[config.mk]
export PLATFORM = ihp-sg13g2
export DESIGN_NAME = pulpino_mailbox
export DESIGN_NICKNAME = d
export VERILOG_FILES = /design/src/rtl/pulpino_mailbox.sv
export SDC_FILE = /design/constraint.sdc
export NUM_CORES = 1
export LEC_CHECK = 0
export BUFFER_PORTS_ARGS = -buffer_cell sg13g2_buf_2
export CAP_MARGIN = 25
export CORE_ASPECT_RATIO = 1.2
export CORE_MARGIN = 20
export CORE_UTILIZATION = 40
export DETAILED_ROUTE_END_ITERATION = 6
export MAX_ROUTING_LAYER = Metal4
export PLACE_DENSITY = 0.66
export SLEW_MARGIN = 10
export SYNTH_ARGS = -nofsm -noshare
export SYNTH_HDL_FRONTEND = slang
export SYNTH_SLANG_ARGS = --single-unit
[constraint.sdc]
create_clock -name crypto_clk -period 1.3 [get_ports crypto_clk]
set_input_delay 0.195 -clock crypto_clk [delete_from_list [all_inputs] [get_ports crypto_clk]]
set_output_delay 0.195 -clock crypto_clk [all_outputs]
set_load 0.005 [all_outputs]
[src/rtl/pulpino_mailbox.sv]
// Byte mailbox between a host register block and the PULPino core.
// Latency: host RX byte reaches rx_valid 1 cycle after the toggle edge is sampled; TX byte reaches O_pulpino_data on the accepting edge.
// Backpressure: RX FIFO full drops host bytes and sets a sticky overflow flag; TX holds tx_ready low until the host acks.
//
// Ports:
//    crypto_clk, reset_n_i          clock, asynchronous active-low reset
//    I_ext_data / I_ext_flags       host byte and host toggles ([0] RX, [1] TX-ack, [2] overflow clear)
//    rx_data / rx_valid / rx_ready  FIFO head towards the core
//    tx_data / tx_valid / tx_ready  core byte towards the host
//    O_pulpino_data / O_pulpino_flags  host-visible byte and status
//
// Optional: define PULPINO_MBX_SYNC_EN to pass I_ext_flags[2:0] through a
// 2-flop synchronizer, adding 2 cycles to RX and ack latency.
module pulpino_mailbox #(
   parameter int pRX_DEPTH = 4
) (
   input  logic       crypto_clk,
   input  logic       reset_n_i,
   input  logic [7:0] I_ext_data,
   input  logic [7:0] I_ext_flags,
   output logic [7:0] rx_data,
   output logic       rx_valid,
   input  logic       rx_ready,
   input  logic [7:0] tx_data,
   input  logic       tx_valid,
   output logic       tx_ready,
   output logic [7:0] O_pulpino_data,
   output logic [7:0] O_pulpino_flags
);

   localparam int AW = $clog2(pRX_DEPTH);
   localparam int CW = AW + 1;

   typedef enum logic {IDLE = 1'b0, WAIT_ACK = 1'b1} tx_state_t;

   // Host flags as seen by the edge detectors.
   logic [2:0] host_flags;

`ifdef PULPINO_MBX_SYNC_EN
   logic [2:0] sync_1;
   logic [2:0] sync_2;

   always_ff @(posedge crypto_clk or negedge reset_n_i) begin
      if (!reset_n_i) begin
         sync_1 <= '0;
         sync_2 <= '0;
      end else begin
         sync_1 <= I_ext_flags[2:0];
         sync_2 <= sync_1;
      end
   end

   assign host_flags = sync_2;
`else
   assign host_flags = I_ext_flags[2:0];
`endif

   // Bits [7:3] of the host flags carry no meaning here.
   logic unused_flags;
   assign unused_flags = ^I_ext_flags[7:3];

   // ------------------------------------------------------------------
   // Edge detection on host toggles
   // ------------------------------------------------------------------
   logic rx_prev;
   logic ack_prev;
   logic rx_edge;
   logic ack_edge;

   assign rx_edge  = host_flags[0] ^ rx_prev;
   assign ack_edge = host_flags[1] ^ ack_prev;

   // ------------------------------------------------------------------
   // RX FIFO
   // ------------------------------------------------------------------
   logic [7:0]    mem [pRX_DEPTH];
   logic [AW-1:0] wr_ptr;
   logic [AW-1:0] rd_ptr;
   logic [CW-1:0] count;
   logic [CW-1:0] count_nxt;
   logic [4:0]    count_ext;
   logic          full;
   logic          push;
   logic          pop;
   logic          ovf_set;
   logic          rx_full_flag;
   logic          ovf_flag;
   logic [2:0]    rx_count_flag;

   assign full = (count == CW'(pRX_DEPTH));
   assign pop  = rx_valid & rx_ready;
   // A pop in the same cycle frees the slot, so a full FIFO can still accept.
   assign push    = rx_edge & (~full | pop);
   assign ovf_set = rx_edge & full & ~pop;

   always_comb begin
      count_nxt = count;
      case ({push, pop})
         2'b10:   count_nxt = count + CW'(1);
         2'b01:   count_nxt = count - CW'(1);
         default: count_nxt = count;
      endcase
   end

   assign count_ext = 5'(count_nxt);

   // Storage needs no reset: rx_data is only meaningful while rx_valid is high.
   always_ff @(posedge crypto_clk) begin
      if (push) begin
         mem[wr_ptr] <= I_ext_data;
      end
   end

   assign rx_data = mem[rd_ptr];

   always_ff @(posedge crypto_clk or negedge reset_n_i) begin
      if (!reset_n_i) begin
         rx_prev       <= 1'b0;
         wr_ptr        <= '0;
         rd_ptr        <= '0;
         count         <= '0;
         rx_valid      <= 1'b0;
         rx_full_flag  <= 1'b0;
         rx_count_flag <= 3'd0;
         ovf_flag      <= 1'b0;
      end else begin
         rx_prev <= host_flags[0];
         // Pointers wrap naturally since the depth is a power of two.
         if (push) wr_ptr <= wr_ptr + AW'(1);
         if (pop)  rd_ptr <= rd_ptr + AW'(1);
         count         <= count_nxt;
         rx_valid      <= (count_nxt != '0);
         rx_full_flag  <= (count_nxt == CW'(pRX_DEPTH));
         rx_count_flag <= (count_ext > 5'd7) ? 3'd7 : count_ext[2:0];
         // Set wins over a simultaneous clear so no overflow is ever lost.
         if (ovf_set) begin
            ovf_flag <= 1'b1;
         end else if (host_flags[2]) begin
            ovf_flag <= 1'b0;
         end
      end
   end

   // ------------------------------------------------------------------
   // TX FSM
   // ------------------------------------------------------------------
   tx_state_t tx_state;
   logic      tx_toggle;
   logic      tx_busy;

   always_ff @(posedge crypto_clk or negedge reset_n_i) begin
      if (!reset_n_i) begin
         tx_state       <= IDLE;
         tx_ready       <= 1'b1;
         tx_toggle      <= 1'b0;
         tx_busy        <= 1'b0;
         O_pulpino_data <= 8'h00;
         ack_prev       <= 1'b0;
      end else begin
         // The copy tracks the host toggle in every state; in IDLE an ack edge
         // has no other effect.
         ack_prev <= host_flags[1];
         case (tx_state)
            IDLE: begin
               if (tx_valid) begin
                  O_pulpino_data <= tx_data;
                  tx_toggle      <= ~tx_toggle;
                  tx_busy        <= 1'b1;
                  tx_ready       <= 1'b0;
                  tx_state       <= WAIT_ACK;
               end
            end
            WAIT_ACK: begin
               if (ack_edge) begin
                  tx_busy  <= 1'b0;
                  tx_ready <= 1'b1;
                  tx_state <= IDLE;
               end
            end
            default: begin
               tx_state <= IDLE;
               tx_ready <= 1'b1;
               tx_busy  <= 1'b0;
            end
         endcase
      end
   end

   assign O_pulpino_flags = {1'b0, rx_count_flag, tx_busy, ovf_flag, rx_full_flag, tx_toggle};

endmodule

Yosys cells after proc, flatten, opt, wreduce, memory -nomap -nowiden
Memory sizes are Yosys's and may differ from the RTL's. Index checks and enable logic that the tools add are counted.

Add/sub/neg operators: 4. $lt $le $gt $ge: 1. Equality and inequality tests: 6. Multiplexer cells: 15. Bitwise gates (word level): 11. Reduce and logical (&&, ||, !) cells: 4.

Operators with widths (number): two-way mux 1 bit (10); == test 3 bit, second input constant (2); case mux 1 bit (2 select lines) (3); case mux 3 bit (2 select lines) (1); adder 2 x 1 -> 2 bit, second input constant (2); bitwise AND 1 bit (4); inequality test 2 bit, second input constant (2); NOT 1 bit (4); AND reduction 2 bit (2); adder 3 x 1 -> 3 bit, second input constant (1); greater-than comparator 3 bit, second input constant (1); two-way mux 3 bit (1); nonzero test 3 bit (1); subtractor 3 x 1 -> 3 bit, second input constant (1); == test 2 x 1 -> 1 bit, second input constant (1); == test 2 bit, second input constant (1); nonzero test 2 bit (1); bitwise XOR 1 bit (2); OR 1 bit (1).

Register bits: 27. Memory bits (writable): 32. Input port bits: 28. Logic and storage cells: 56. Memories: 1.

Memory list: mem (depth 4, bits a word 8, rd ports 1, clocked after Yosys merged registers in 0, wr ports 1, RTL line 76) `logic [7:0] mem [pRX_DEPTH];`.

Logic depth before layout (Yosys ltp)
Gate-level depths: netlist (run 1).

Depth after elaboration: 8. Gate-level depth with buffers: 5. Mapped depth without buffers: 4.

Worst setup path before layout (run 1)
Ideal clock, no wire load.

Path type: reg-to-reg. From: register rx_prev. To: memory mem[1][0]. Setup time: 0.122 ns. Arrival time: 1.011 ns. Data required time: 1.178 ns. Path slack: 0.168 ns. Stages on the path, launching flop included: 5. Period minus slack after synthesis: 1.132 ns. Cell sequence: dfrbpq_1 xor2_1 nand2_2 nor3_2 mux2_1.

Longest elaborated chain between the ends: 4.

Ends and longest elaborated chain: from (decl) (RTL line 65) `logic rx_prev;`; from (signal assigned) (RTL line 127) `rx_prev <= host_flags[0];`; bitwise XOR 1 bit (RTL line 70) `assign rx_edge = host_flags[0] ^ rx_prev;`; bitwise AND 1 bit (RTL line 93) `assign push = rx_edge & (~full | pop);`; two-way mux 1 bit (RTL line 109) `if (push) begin`; two-way mux 1 bit (not written as such) (RTL line 110) `mem[wr_ptr] <= I_ext_data;`; to (decl) (RTL line 76).

Every way passes these cells.

Final worst setup path (run 1)
From: register rd_ptr[0]. To: output rx_data[5].

Longest elaborated chain between the ends: 1.

Ends and longest elaborated chain: from (decl) (RTL line 78) `logic [AW-1:0] rd_ptr;`; from (signal assigned) (RTL line 130) `if (pop) rd_ptr <= rd_ptr + AW'(1);`; memory read (4 x 8 bit); to (decl) (RTL line 21) `output logic [7:0] rx_data,`.

Every way passes these cells.

==> results of run 1 <==
critical path, cell delays in order, from the launching register on:
cell      delay (ns)
dfrbpq_1        0.22
buf_4           0.18
mux4_1          0.26
buf_2           0.08
layer usage:
| layer | wire length, um | up-vias | track usage (%) |
|---|---|---|---|
| Metal3 | 3330 | 6 | 8.22 |
| Metal2 | 3550 | 643 | 10.9 |
| Metal1 | - | 814 | - |
| Metal4 | 27 | 0 | 0 |
| Metal5 | 0 | - | - |
synthesized netlist by cell type:
cell,count,area [um2]
buf_1,10,72.6
dfrbpq_1,56,2740
xor2_1,3,43.5
mux4_1,8,305
nor3_2,1,16.3
nand4_1,4,43.5
inv_1,3,16.3
nand3_1,1,9.07
nand2_2,1,10.9
xnor2_1,7,102
tielo,1,7.26
a21oi_1,2,18.1
or2_1,2,18.1
and2_1,1,9.07
nand2_1,5,36.3
nor4_2,2,43.5
or3_1,1,12.7
nor2_1,2,14.5
nor2b_1,1,9.07
and3_1,1,12.7
a21o_1,3,38.1
nor3_1,4,36.3
mux2_1,40,726
o21ai_1,7,63.5
nand2b_1,4,36.3
tiehi,1,7.26
stage by stage:
step | area (um2) | hold slack (ns) | total power [uW] | util, %
global placement | 5190 | 0.270 | 5360 | 49.3
detailed placement | 5190 | 0.269 | 5390 | 49.3
global route | 5320 | 0.0393 | 6200 | 50.5
floorplan | 4680 | 0.227 | 4740 | -
CTS | 5320 | 0.0503 | 5990 | 50.5
finish | 5320 | 0.0652 | 5900 | 50.5
final cells by class:
| cell class | instances | area [um2] |
|---|---|---|
| repair buffers | 63 | 582 |
| multi-input cells | 100 | 1600 |
| fillers | 589 | 5210 |
| flip-flops and latches | 56 | 2740 |
| tie cells | 33 | 240 |
| inverters | 3 | 16.3 |
| clock buffers | 9 | 131 |
registers in the layout, indices dropped and copies added (netlist names), 2 cells and up:
name	count
O_pulpino_data	8
rd_ptr	2
count	2
wr_ptr	2
mem	32
power groups by stage:
stage / clock [uW] / combinational [uW] / sequential, uW
after floorplan: 0 / 1170 / 3570
after global placement: 0 / 1710 / 3650
after detailed placement: 0 / 1730 / 3660
after CTS: 622 / 1740 / 3630
after global routing: 671 / 1850 / 3680
final: 589 / 1700 / 3620
cell families after synthesis:
| group | after synthesis | share of synthesized area, % |
|---|---|---|
| flip-flops | 56 | 61.6 |
| multiplexers | 48 | 23.2 |
| AND/OR/NAND/NOR | 30 | 6.93 |
| buffers and inverters | 13 | 2.00 |
| AO/OA/AOI/OAI | 12 | 2.69 |
| XOR/XNOR | 10 | 3.26 |
| other | 2 | 0.326 |
how the worst max path moves through the flow:
stage | endpoint | slack (ns)
global route | rx_data[5] | 0.05
finish | rx_data[5] | 0.13
CTS | rx_data[5] | 0.09
global placement | mem[0][3]$_DFFE_PP_ | 0.14
detailed placement | mem[2][3]$_DFFE_PP_ | 0.13
floorplan | mem[1][0]$_DFFE_PP_ | 0.17
==> results.sh, run 1 <==
export IMPL_fin_tns_setup_ns=0
export IMPL_rsz0062_at_grt="false"
export IMPL_min_from="I_ext_flags[1]"
export IMPL_pre_cts_ws_ns=0.132
export IMPL_status="complete, no violations"
export IMPL_timing_slew_headroom_pct=91.0
export IMPL_wire_per_inst_um=26.2
export IMPL_drt_first_pass_iters=4
export IMPL_die_x_um=136
export IMPL_grt_pass1_wl_um=10800
export IMPL_cts_root_buf="buf_4"
export IMPL_cts_tree="built"
export IMPL_ys_warn_count=1
export IMPL_initial_core_util_pct=42.3
export IMPL_p_int_uw=4680
export IMPL_gp_congestion=0.655
export IMPL_synth_seq_cells=56
export IMPL_seqPwrFrac_pct=61.3
export IMPL_clkSinkCount=56
export IMPL_tightest_slew_ns=0.226
export IMPL_ctsLongestPathBuffers=2
export IMPL_cts_hold_buf=0
export IMPL_dieArea_um2=21200
export IMPL_cts_inserted_buffers=9
export IMPL_r2r_start="rx_valid$_DFF_PN0_"
export IMPL_finalHoldViolCount=0
export IMPL_end_kind="primary output"
export IMPL_track_usage_pct=6.54
export IMPL_syn_to_final_growth_pct=19.4
export IMPL_die_h_um=156
export IMPL_postSynthAreaPerCell_um2=26.0
export IMPL_power_frac_comb_pct=28.7
export IMPL_dp_hpwl_um=5190
export IMPL_skew_ns=0.00196
export IMPL_fin_cells=264
export IMPL_cts_resized=0
export IMPL_fin_crit_ns=1.17
export IMPL_layout_commonest_cell="dfrbpq_1"
export IMPL_clock_latency_ns=0.23
export IMPL_hold_depth=1
export IMPL_slew_viol_final=0
export IMPL_start_kind="flip-flop"
export IMPL_rows=29
export IMPL_drv_fanout=0
export IMPL_fmax_mhz=857
export IMPL_critical_path_class="flip-flop to primary output"
export IMPL_synthDistinctLibCells=26
export IMPL_crit_required_ns=1.11
export IMPL_final_cell_mix="56 x dfrbpq_1, 49 x buf_2, 40 x mux2_1"
export IMPL_irDropWorstVdd_v=0.00563
export IMPL_antenna_found_initial=0
export IMPL_antenna_left=0
export IMPL_core_area_um2=10500
export IMPL_hold_end="ack_prev$_DFF_PN0_"
export IMPL_p_leak_uw=0.355
export IMPL_via_per_inst=5.54
export IMPL_grt_max_degree=9
export IMPL_taps=0
export IMPL_final_period_utilization_pct=89.7
export IMPL_hold_class="input pin to flip-flop"
export IMPL_critPathLaunch="rd_ptr[0]$_DFFE_PN0P_"
export IMPL_drive_above_1_share_pct=25.4
export IMPL_globalRouteOverflowTotal=0
export IMPL_drt_initial_drc_count=31
export IMPL_num_vias=1463
export IMPL_drc=0
export IMPL_final_setup_worst_slack_ns=0.134
export IMPL_cp_max_fo=8
export IMPL_r2r_end="mem[2][4]$_DFFE_PP_"
export IMPL_placed_cells=255
export IMPL_grt_pass1_vias=1691
export IMPL_h_tree_depth=3
export IMPL_finalNetCount=294
export IMPL_cts_post_setup_buffers_inserted=0
export IMPL_diodes=0
export IMPL_setup_viol=0
export IMPL_port_buffers=47
export IMPL_ys_seq_area_share_pct=61.6
export IMPL_switching_share_pct=20.7
export IMPL_routed_wl_um=6910
export IMPL_synthesis_instances=171
export IMPL_arrival_ns=0.97
export IMPL_rrSetupSlack_ns=0.20
export IMPL_p_per_area_nw_per_um2=1110
export IMPL_p_switching_uw=1220
export IMPL_synth_area_um2=4450
export IMPL_pwr_share_clk_pct=10.0
export IMPL_ff2ff_path_depth=6
export IMPL_io_pins=54
export IMPL_maxCapViolCount=0
export IMPL_clkTransAtPathRegs_ns=0.05
Power figures use the tool's default switching activity.
==> run 2: changes to the inputs <==
--- a/config.mk
+++ b/config.mk
@@ -5,14 +5,14 @@
 export SDC_FILE = /design/constraint.sdc
 export NUM_CORES = 1
 export LEC_CHECK = 0
-export BUFFER_PORTS_ARGS = -buffer_cell sg13g2_buf_2
+export ABC_AREA = 1
 export CAP_MARGIN = 25
 export CORE_ASPECT_RATIO = 1.2
-export CORE_MARGIN = 20
 export CORE_UTILIZATION = 40
 export DETAILED_ROUTE_END_ITERATION = 6
+export DONT_BUFFER_PORTS = 1
 export MAX_ROUTING_LAYER = Metal4
-export PLACE_DENSITY = 0.66
+export PLACE_DENSITY = 0.61
 export SLEW_MARGIN = 10
 export SYNTH_ARGS = -nofsm -noshare
 export SYNTH_HDL_FRONTEND = slang
==> run 2 against run 1 <==
Count of clock-buffer cells in the layout is the same. Global-route usage grew 0.65 points. Final cell count grew 16%. Area after synthesis grew 2.3%. Clock skew grew 0.0041 ns. Sequential cell count is the same. Critical endpoint is now mem[2][2]$_DFFE_PP_. Critical path type is now flip-flop to flip-flop. Worst setup slack gained 0.013 ns. Combinational power shrank 25%. Utilization shrank 5.7 points. Clock power grew 3.6%.
==> results.sh, run 2 <==
export IMPL_p_per_area_nw_per_um2=1110
export IMPL_ctsLongestPathBuffers=2
export IMPL_irDropWorstVdd_v=0.0219
export IMPL_drive_above_1_share_pct=6.54
export IMPL_drc=0
export IMPL_dp_hpwl_um=5510
export IMPL_clock_latency_ns=0.24
export IMPL_wire_per_inst_um=23.5
export IMPL_finalHoldViolCount=0
export IMPL_synth_area_leaders="dfrbpq_1 60%, nand2_1 9.7%, o21ai_1 6.6%, a21oi_1 4.0%, mux2_1 3.2%"
export IMPL_fillers=662
export IMPL_max_stage_delay_ns=0.21
export IMPL_clkSinkCount=56
export IMPL_setup_viol=0
export IMPL_die_h_um=152
export IMPL_finalPower_uw=5470
export IMPL_cts_root_buf="buf_4"
export IMPL_synthesis_instances=260
export IMPL_dieArea_um2=20100
export IMPL_yosys_area_top_type="dfrbpq_1"
export IMPL_fin_tns_setup_ns=0
export IMPL_port_buffers=0
export IMPL_metal3_length_um=3370
export IMPL_yosysMostFrequentCell="nand2_1"
export IMPL_seqCellArea_um2=2740
export IMPL_core_area_um2=11000
export IMPL_drv_fanout=0
export IMPL_ys_seq_area_share_pct=60.3
export IMPL_rows=30
export IMPL_yosys_most_used_dff="dfrbpq_1"
export IMPL_clkTransAtPathRegs_ns=0.05
export IMPL_drt_initial_drc_count=90
export IMPL_diodes=0
export IMPL_largestRegisters="mem (32), O_pulpino_data (8)"
export IMPL_globalRouteOverflowTotal=0
export IMPL_track_usage_pct=7.19
export IMPL_multiInputGateArea_um2=1510
export IMPL_placed_cells=294
export IMPL_gp_congestion=0.576
export IMPL_taps=0
export IMPL_skew_ns=0.00609
export IMPL_final_cell_mix="61 x nand2_1, 56 x dfrbpq_1, 33 x o21ai_1"
export IMPL_cp_cell_sequence="xor2_1, nand2_2, inv_1, nand3_1, buf_1, o21ai_1"
export IMPL_rsz0062_at_grt="false"
export IMPL_start_kind="flip-flop"
export IMPL_fin_crit_ns=1.15
export IMPL_layout_commonest_cell="nand2_1"
export IMPL_largest_reg_flops=32
export IMPL_postSynthAreaPerCell_um2=17.5
export IMPL_finalNetCount=336
export IMPL_synth_area_um2=4550
export IMPL_cp_max_fo=6
export IMPL_tightest_slew_ns=0.244
export IMPL_synth_seq_cells=56
export IMPL_dr_wl_metal4_um=49
export IMPL_fin_cells=306
export IMPL_regMostFlops="mem"
export IMPL_hold_class="input pin to flip-flop"
export IMPL_cp_num_buf_inv=2
export IMPL_routed_wl_um=7180
export IMPL_h_tree_depth=3
export IMPL_critical_path_class="flip-flop to flip-flop"
export IMPL_synth_top_area_share_pct=60.3
export IMPL_slew_viol_final=0
export IMPL_fmax_mhz=867
export IMPL_grt_max_degree=25
export IMPL_io_pins=54
export IMPL_grt_pass1_vias=1876
export IMPL_maxCapViolCount=0
export IMPL_status="complete, no violations"
export IMPL_synth_commonest_cells="61 x nand2_1, 56 x dfrbpq_1, 33 x o21ai_1, 23 x inv_1, 20 x a21oi_1"
export IMPL_wl_metal2_um=3760
export IMPL_initial_core_util_pct=41.4
export IMPL_antenna_left=0
export IMPL_whs_ns=0.0417
export IMPL_cts_inserted_buffers=9
export IMPL_timing_slew_headroom_pct=90.3
export IMPL_end_kind="flip-flop"
export IMPL_die_x_um=132
export IMPL_cts_tree="built"
export IMPL_critPathTopFamily="simple AND/OR/NAND/NOR gates"
export IMPL_drt_first_pass_iters=4
export IMPL_num_vias=1752
export IMPL_synthDistinctLibCells=21
export IMPL_antenna_found_initial=0
export IMPL_p_leak_uw=0.399
export IMPL_via_per_inst=5.73
export IMPL_crit_required_ns=1.40
export IMPL_crit_path_top_delay_cell="xor2_1"
export IMPL_arrival_ns=1.26
export IMPL_final_period_utilization_pct=88.7
export IMPL_grt_pass1_wl_um=11500
export IMPL_syn_to_final_growth_pct=8.21
export IMPL_ys_warn_count=1
-- run 2: cell count changes after synthesis, sizes merged, moves of 5 or more --
cell	delta
mux2	-32
o21ai	+26
a21oi	+18
nor3	-5
nand2	+60
nor2	+8
buf	+6
a22oi	+8
mux4	-8
nand3	+6
inv	+20
-- run 2: repair_timing --
item                                    CTS  global route
hold buffers                              2             0
resized for setup                         0             3
setup buffers                             0             1
hold endpoints to repair                  2             0
endpoints found under the setup margin    0            22
-- run 2: final cells by class --
type | count | share of cell area, %
multi-input cells | 163 | 30.6
flip-flops and latches | 56 | 55.7
inverters | 23 | 2.58
clock buffers | 9 | 2.65
tie cells | 33 | 4.86
repair buffers | 22 | 3.65
-- run 2: power by group --
part / internal (uW) / total, uW / switching (uW)
clock network: 256 / 610 / 354
registers: 3300 / 3580 / 272
logic: 498 / 1280 / 785
-- run 2: final timing paths --
check | start | to | slack [ns] | depth (start not counted)
min in group asynchronous | reset_n_i | count[1]$_DFF_PN0_ | 0.06 | 0
worst min-delay path | I_ext_flags[2] | ovf_flag$_DFFE_PN0P_ | 0.04 | 1
worst max-delay path | rx_prev$_DFF_PN0_ | mem[2][2]$_DFFE_PP_ | 0.15 | 6
worst max register to register | rx_prev$_DFF_PN0_ | mem[2][2]$_DFFE_PP_ | 0.15 | 6
max in group asynchronous | reset_n_i | ack_prev$_DFF_PN0_ | 1.21 | 0
worst min register to register | wr_ptr[0]$_DFFE_PN0P_ | wr_ptr[0]$_DFFE_PN0P_ | 0.28 | 1
-- run 2: cell families (layout without fill, tap and decap cells) --
kind of cell	count (synthesis)	count (layout)	synth area share, %
xor+xnor	8	8	2.55
simple gates	86	86	14.8
mux	8	8	3.19
other cells	2	33	0.319
buf+inv	39	54	6.42
flops	56	56	60.3
compound gates	61	61	12.5
-- run 2: stage by stage --
step	area (um2)	util (%)	setup slack [ns]
after CTS	4910	44.7	0.0414
after floorplan	4780	-	0.326
after global routing	4930	44.8	0.00468
after global placement	4750	43.2	0.155
final	4930	44.8	0.147
after detailed placement	4750	43.2	0.120
-- run 2: layer usage --
metal	track usage [%]	share of wire, %	up-vias
Metal5	-	0	-
Metal4	0	0.68	0
Metal1	-	-	945
Metal2	12.4	52	797
Metal3	8.74	47	10
